File: src/rtl/halfband_interp_poly.sv
// Polyphase half-band interpolator (x2): one time-shared multiplier walks the
// even-phase taps, then the odd-phase taps, emitting two samples per input.
module halfband_interp_poly #(
    parameter int HB_TAPS    = 31,
    parameter int DATA_WIDTH = 24,
    parameter int COEF_WIDTH = 24,
    parameter int COEF_FRAC  = 23,
    parameter int OUT_WIDTH  = 24,
    // Packed tap tables, entry k at bits [k*COEF_WIDTH +: COEF_WIDTH].
    parameter logic [COEF_WIDTH*((HB_TAPS+1)/2)-1:0] H0_COEFS = {
        24'hFFC85C, 24'h00681B, 24'hFF23D5, 24'h01CD15,
        24'hFC93B7, 24'h064649, 24'hF39CA5, 24'h28557B,
        24'h28557B, 24'hF39CA5, 24'h064649, 24'hFC93B7,
        24'h01CD15, 24'hFF23D5, 24'h00681B, 24'hFFC85C},
    parameter logic [COEF_WIDTH*((HB_TAPS-1)/2)-1:0] H1_COEFS = {
        24'h000000, 24'h000000, 24'h000000, 24'h000000,
        24'h000000, 24'h000000, 24'h000000, 24'h400000,
        24'h000000, 24'h000000, 24'h000000, 24'h000000,
        24'h000000, 24'h000000, 24'h000000}
) (
    input  logic                         clk,
    input  logic                         rst_n,
    input  logic signed [DATA_WIDTH-1:0] data_in,
    input  logic                         in_valid,
    output logic                         in_ready,
    output logic signed [OUT_WIDTH-1:0]  data_out,
    output logic                         out_valid,
    input  logic                         out_ready
);
    localparam int L          = (HB_TAPS - 1) / 2;
    localparam int PROD_WIDTH = DATA_WIDTH + COEF_WIDTH;
    localparam int ACC_WIDTH  = DATA_WIDTH + COEF_WIDTH + $clog2(L + 2) + 2;
    localparam int KW         = (L > 1) ? $clog2(L + 1) : 1;

    localparam logic [KW-1:0] K_LAST_E = KW'(L);
    localparam logic [KW-1:0] K_LAST_O = KW'(L - 1);

    localparam logic signed [ACC_WIDTH-1:0] ROUND_BIAS = ACC_WIDTH'(64'sd1 <<< (COEF_FRAC - 2));
    localparam logic signed [ACC_WIDTH-1:0] OUT_MAX    = ACC_WIDTH'((64'sd1 <<< (OUT_WIDTH - 1)) - 64'sd1);
    localparam logic signed [ACC_WIDTH-1:0] OUT_MIN    = ~OUT_MAX;

    localparam logic [2:0] IDLE   = 3'd0;
    localparam logic [2:0] MAC_E  = 3'd1;
    localparam logic [2:0] EMIT_E = 3'd2;
    localparam logic [2:0] MAC_O  = 3'd3;
    localparam logic [2:0] EMIT_O = 3'd4;

    logic [2:0]                   state_reg;
    logic [KW-1:0]                k_reg;
    logic signed [ACC_WIDTH-1:0]  acc_reg;
    logic signed [DATA_WIDTH-1:0] xbuf_reg [0:L];
    logic signed [OUT_WIDTH-1:0]  data_out_reg;
    logic                         out_valid_reg;

    logic signed [COEF_WIDTH-1:0] coef_h0 [0:L];
    logic signed [COEF_WIDTH-1:0] coef_h1 [0:L];

    // The odd table is one entry shorter; pad it so both share the k index.
    genvar gi;
    generate
        for (gi = 0; gi <= L; gi++) begin : g_coef
            assign coef_h0[gi] = H0_COEFS[gi*COEF_WIDTH +: COEF_WIDTH];
            if (gi < L) begin : g_h1
                assign coef_h1[gi] = H1_COEFS[gi*COEF_WIDTH +: COEF_WIDTH];
            end else begin : g_h1_pad
                assign coef_h1[gi] = '0;
            end
        end
    endgenerate

    logic                         accept;
    logic signed [DATA_WIDTH-1:0] x_sel;
    logic signed [COEF_WIDTH-1:0] c_sel;
    logic signed [PROD_WIDTH-1:0] x_ext;
    logic signed [PROD_WIDTH-1:0] c_ext;
    logic signed [PROD_WIDTH-1:0] product;
    logic signed [ACC_WIDTH-1:0]  acc_sum;
    logic signed [ACC_WIDTH-1:0]  rounded;
    logic signed [OUT_WIDTH-1:0]  fmt_val;

    assign in_ready  = (state_reg == IDLE);
    assign accept    = in_ready && in_valid;
    assign data_out  = data_out_reg;
    assign out_valid = out_valid_reg;

    always_comb begin
        x_sel = xbuf_reg[k_reg];
        c_sel = (state_reg == MAC_O) ? coef_h1[k_reg] : coef_h0[k_reg];
    end

    assign x_ext   = PROD_WIDTH'(x_sel);
    assign c_ext   = PROD_WIDTH'(c_sel);
    assign product = x_ext * c_ext;
    assign acc_sum = acc_reg + ACC_WIDTH'(product);

    // Shift by one bit less than the coefficient scale to apply the x2 gain.
    always_comb begin
        rounded = (acc_sum + ROUND_BIAS) >>> (COEF_FRAC - 1);
        if (rounded > OUT_MAX) begin
            fmt_val = OUT_MAX[OUT_WIDTH-1:0];
        end else if (rounded < OUT_MIN) begin
            fmt_val = OUT_MIN[OUT_WIDTH-1:0];
        end else begin
            fmt_val = rounded[OUT_WIDTH-1:0];
        end
    end

    always_ff @(posedge clk or negedge rst_n) begin
        if (!rst_n) begin
            for (int i = 0; i <= L; i++) begin
                xbuf_reg[i] <= '0;
            end
        end else if (accept) begin
            xbuf_reg[0] <= data_in;
            for (int i = 1; i <= L; i++) begin
                xbuf_reg[i] <= xbuf_reg[i-1];
            end
        end
    end

    always_ff @(posedge clk or negedge rst_n) begin
        if (!rst_n) begin
            state_reg     <= IDLE;
            k_reg         <= '0;
            acc_reg       <= '0;
            data_out_reg  <= '0;
            out_valid_reg <= 1'b0;
        end else begin
            case (state_reg)
                IDLE: begin
                    if (in_valid) begin
                        acc_reg   <= '0;
                        k_reg     <= '0;
                        state_reg <= MAC_E;
                    end
                end
                MAC_E: begin
                    acc_reg <= acc_sum;
                    if (k_reg == K_LAST_E) begin
                        data_out_reg  <= fmt_val;
                        out_valid_reg <= 1'b1;
                        state_reg     <= EMIT_E;
                    end else begin
                        k_reg <= k_reg + 1'b1;
                    end
                end
                EMIT_E: begin
                    if (out_ready) begin
                        out_valid_reg <= 1'b0;
                        acc_reg       <= '0;
                        k_reg         <= '0;
                        state_reg     <= MAC_O;
                    end
                end
                MAC_O: begin
                    acc_reg <= acc_sum;
                    if (k_reg == K_LAST_O) begin
                        data_out_reg  <= fmt_val;
                        out_valid_reg <= 1'b1;
                        state_reg     <= EMIT_O;
                    end else begin
                        k_reg <= k_reg + 1'b1;
                    end
                end
                EMIT_O: begin
                    if (out_ready) begin
                        out_valid_reg <= 1'b0;
                        state_reg     <= IDLE;
                    end
                end
                default: state_reg <= IDLE;
            endcase
        end
    end
endmodule

File: config.mk
export PLATFORM = asap7
export DESIGN_NAME = halfband_interp_poly
export DESIGN_NICKNAME = d
export VERILOG_FILES = /design/src/rtl/halfband_interp_poly.sv
export SDC_FILE = /design/constraint.sdc
export NUM_CORES = 2
export LEC_CHECK = 0
export BUFFER_PORTS_ARGS = -buffer_cell BUFx2_ASAP7_75t_R
export CAP_MARGIN = 40
export CORE_MARGIN = 1
export CORE_UTILIZATION = 60
export CORNER = BC
export DETAILED_ROUTE_END_ITERATION = 10
export PLACE_DENSITY_LB_ADDON = 0.05
export REMOVE_ABC_BUFFERS = 1
export SKIP_LAST_GASP = 1
export SLEW_MARGIN = 25
export SYNTH_ARGS = -nofsm -noshare
export SYNTH_HDL_FRONTEND = slang
export SYNTH_SLANG_ARGS = --single-unit
export TNS_END_PERCENT = 5
File: constraint.sdc
# times in ps, capacitances in fF
create_clock -name clk -period 2660 [get_ports clk]
set_clock_uncertainty 10 [all_clocks]
set_input_delay 532 -clock clk [delete_from_list [all_inputs] [get_ports clk]]
set_output_delay 532 -clock clk [all_outputs]
set_load 1 [all_outputs]
==> summary.txt <==
Run status
  • Status: finished, final reports clean

Timing
  • Max-slew violation count: 0
  • Unrepaired setup endpoints after global routing: no
  • Transition time of the tightest slew-check pin: 254 ps
  • Final hold viol count: 0
  • Max transition margin: 20.7%
  • Final critical delay including setup and external delays: 1414 ps
  • Period utilization: 53.2%
  • Maximum clock rate: 707 MHz
  • Setup Total Neg Slack: 0 ps
  • Final-report setup violation count: 0

Clock tree
  • Number of buffers created by CTS: 27
  • CTS Hold Buffers Added: 0
  • Clk pin slew, worst setup/hold paths: 20 ps
  • Clk Latency, worst-skew pair: 93 ps
  • Number of instances resized during post-cts repair: 0
  • Worst-case clock buffer depth: 3
  • Clock H-tree levels: 1
  • Number of buffers inserted to repair setup after CTS: 0
  • Root Driver: BUFx8_ASAP7_75t_R
  • Clk sinks: 471
  • TritonCTS clock tree: built

Critical path
  • Largest fanout of any net on the critical path: 47
  • Setup crit end kind: flop
  • Path type of the worst setup path: flop to flop
  • Arr. time, crit path: 1468 ps
  • Critical path startpoint category: flop
  • Total buffers and inverters traversed by the critical path: 5
  • Launch point of the worst path: k_reg[1]
  • WP data required: 2714 ps
  • Top Family by Delay on Critical Path: simple AND/OR/NAND/NOR gates
  • Library cell appearing most often on the critical path: FAx1_ASAP7_75t_R
  • Reg2reg start: k_reg[1]
  • CP max-delay cell: FAx1_ASAP7_75t_R
  • Max stage delay on crit path: 120 ps

Floorplanning
  • Overall die area: 1350 um2
  • Height of the die: 36.7 um
  • Number of placed I/O pins: 54
  • Core footprint: 1200 um2
  • Starting density of the core: 60.3%
  • Horiz. Die Dim: 36.7 um
  • Standard-cell rows: 128

Final layout
  • Fraction of final layout cells with drive strength greater than 1: 29.8%
  • Max reg flops: 384
  • Count of filler cells inserted in the layout: 6743
  • Syn-to-layout area delta: 4.50%
  • Number of antenna diodes: 0
  • Fin nets: 6679

Synthesis
  • Post-Synthesis Cells: 5834
  • Synthesis-stage register bit count: 471
  • Main synth FF type: DFFASRHQNx1_ASAP7_75t_R
  • Distinct cells, synth: 53
  • Summed instance area of the synthesized netlist: 722 um2
  • Most common cell in the netlist: INVx1_ASAP7_75t_R
  • Area contributors post-synth: DFFASRHQNx1_ASAP7_75t_R, FAx1_ASAP7_75t_R, INVx1_ASAP7_75t_R
  • Cell type with the highest aggregate area in the netlist: DFFASRHQNx1_ASAP7_75t_R
  • Portion of synthesized cell area occupied by the leading cell type: 24.7%
  • Top post-synthesis cells by count: INVx1_ASAP7_75t_R, NAND2x1_ASAP7_75t_R, FAx1_ASAP7_75t_R, AND2x2_ASAP7_75t_R, DFFASRHQNx1_ASAP7_75t_R
  • Mean instance size in the synthesized netlist: 0.124 um2
  • Sequential element share of the synthesized area: 24.7%
  • Fraction of synthesis flops using an asynchronous set or reset pin: 100%
  • Number of warnings printed during yosys synthesis: 1

Routing
  • Routed WL: 15300 um
  • Wirelength per Cell: 2.37 um
  • DR vias: 49457
  • Iteration count of the initial detailed-routing pass: 6
  • 1st-iter DRT viols: 1274
  • Post-route antenna net violation count: 0
  • Detailed-route vias per instance: 7.67
  • Drt drc: 0

Global route
  • Wire length of the first global-routing pass: 24300 um
  • Via count of the first global-routing pass: 45486
  • Pin count of the biggest net entering global routing: 129
  • Tot GR Track Use: 13.7%
  • Total global routing overflow: 0

Min path
  • Beginning of the worst hold path: xbuf_reg[136]
  • Class of the tightest hold or removal check: flop to flop

Flow run
  • # Max-Cap Violations: 0

Placement
  • Total half-perimeter wirelength after legalization and detailed placement: 11100 um
  • Weighted congestion at the end of routability-driven global placement: 0.605
  • Number of port buffers: 53
==> final cells by class <==
class                      instances  area, um2  share of cell area [%]
multi-input combinational       3869        466                    61.8
sequential                       471        179                    23.7
inverter                        1135       49.6                    6.58
tie                              471       20.6                    2.73
timing repair buffer             129       16.9                    2.24
clock buffer                      42       10.8                    1.43
tap                              321       9.36                    1.24
clock inverter                     7       1.92                   0.255
==> cell families (layout without fill, tap and decap cells) <==
| kind of cell | count (synthesis) | count (layout) | share of synthesized area (%) |
|---|---|---|---|
| simple gates | 1743 | 1743 | 21.5 |
| buf+inv | 1493 | 1313 | 10.7 |
| compound gates | 1071 | 1071 | 16.8 |
| fa+ha+maj | 665 | 665 | 17.6 |
| flops | 471 | 471 | 24.7 |
| xor+xnor | 390 | 390 | 8.67 |
| other cells | 1 | 471 | 0.00606 |
==> routing by layer <==
| layer | wire length, um | part of all wire, % | track usage (%) | up-vias |
|---|---|---|---|---|
| M1 | - | - | - | 17194 |
| M2 | 5490 | 36 | 34.1 | 29057 |
| M3 | 7880 | 52 | 29.0 | 3048 |
| M4 | 1630 | 11 | 2.09 | 156 |
| M5 | 266 | 1.7 | 1.57 | 2 |
| M6 | 1 | 0.0066 | 0 | 0 |
| M7 | 0 | 0 | 0 | - |
==> per-stage QoR <==
stage,hold slack [ps],worst slack [ps],area [um2],utilization [%],cells
floorplan,27.2,446,715,-,5946
global placement,28.4,1250,733,61.3,6364
detailed placement,28.6,1278,739,61.8,6389
CTS,26.3,1279,752,62.9,6438
global route,30.3,1210,754,63.0,6445
finish,25.1,1246,754,63.0,6445
==> worst min-delay path, delay by kind of cell, from the launching register on <==
kind             cells  cell delay [ps]
AO/OA/AOI/OAI        1               11
AND/OR/NAND/NOR      1                7
flip-flops           1               42
==> layout by cell type (no fill, tap or decap), drive strengths merged, types with 5 or more instances in the layout <==
master,synthesis,routed
NOR2,138,138
AND5,10,10
OR4,18,18
OR2,74,74
MAJ,118,118
OA22,5,5
INV,1135,1137
XOR2,135,135
FA,547,547
OR5,5,5
OAI22,54,54
AOI21,158,158
AO21,177,177
OAI21,49,49
AO22,8,8
NOR3,9,9
AO32,47,47
NAND2,562,562
XNOR2,255,255
AND2,496,496
AND4,32,32
AO31,5,5
NAND3,5,5
AND3,305,305
OR3,89,89
AO221,8,8
DFFASRHQN,471,471
OA31,10,10
CKINVDC,0,5
AO222,16,16
TIEHI,1,471
AOI211,8,8
OA211,176,176
OA21,336,336
BUF,358,171
==> path summary, 6_finish.rpt <==
kind,endpoint,slack [ps],cells past startpoint
max in group asynchronous,xbuf_reg[104],1989,5
hold / removal,xbuf_reg[112],25,2
min in group asynchronous,acc_reg[54],440,1
setup / recovery,data_out[0],1246,37
hold reg to reg,xbuf_reg[112],25,2
setup reg to reg,data_out[0],1246,37
Power is not shown: default switching activity piles up to over one toggle a cycle in this logic, so the estimate is an artifact.
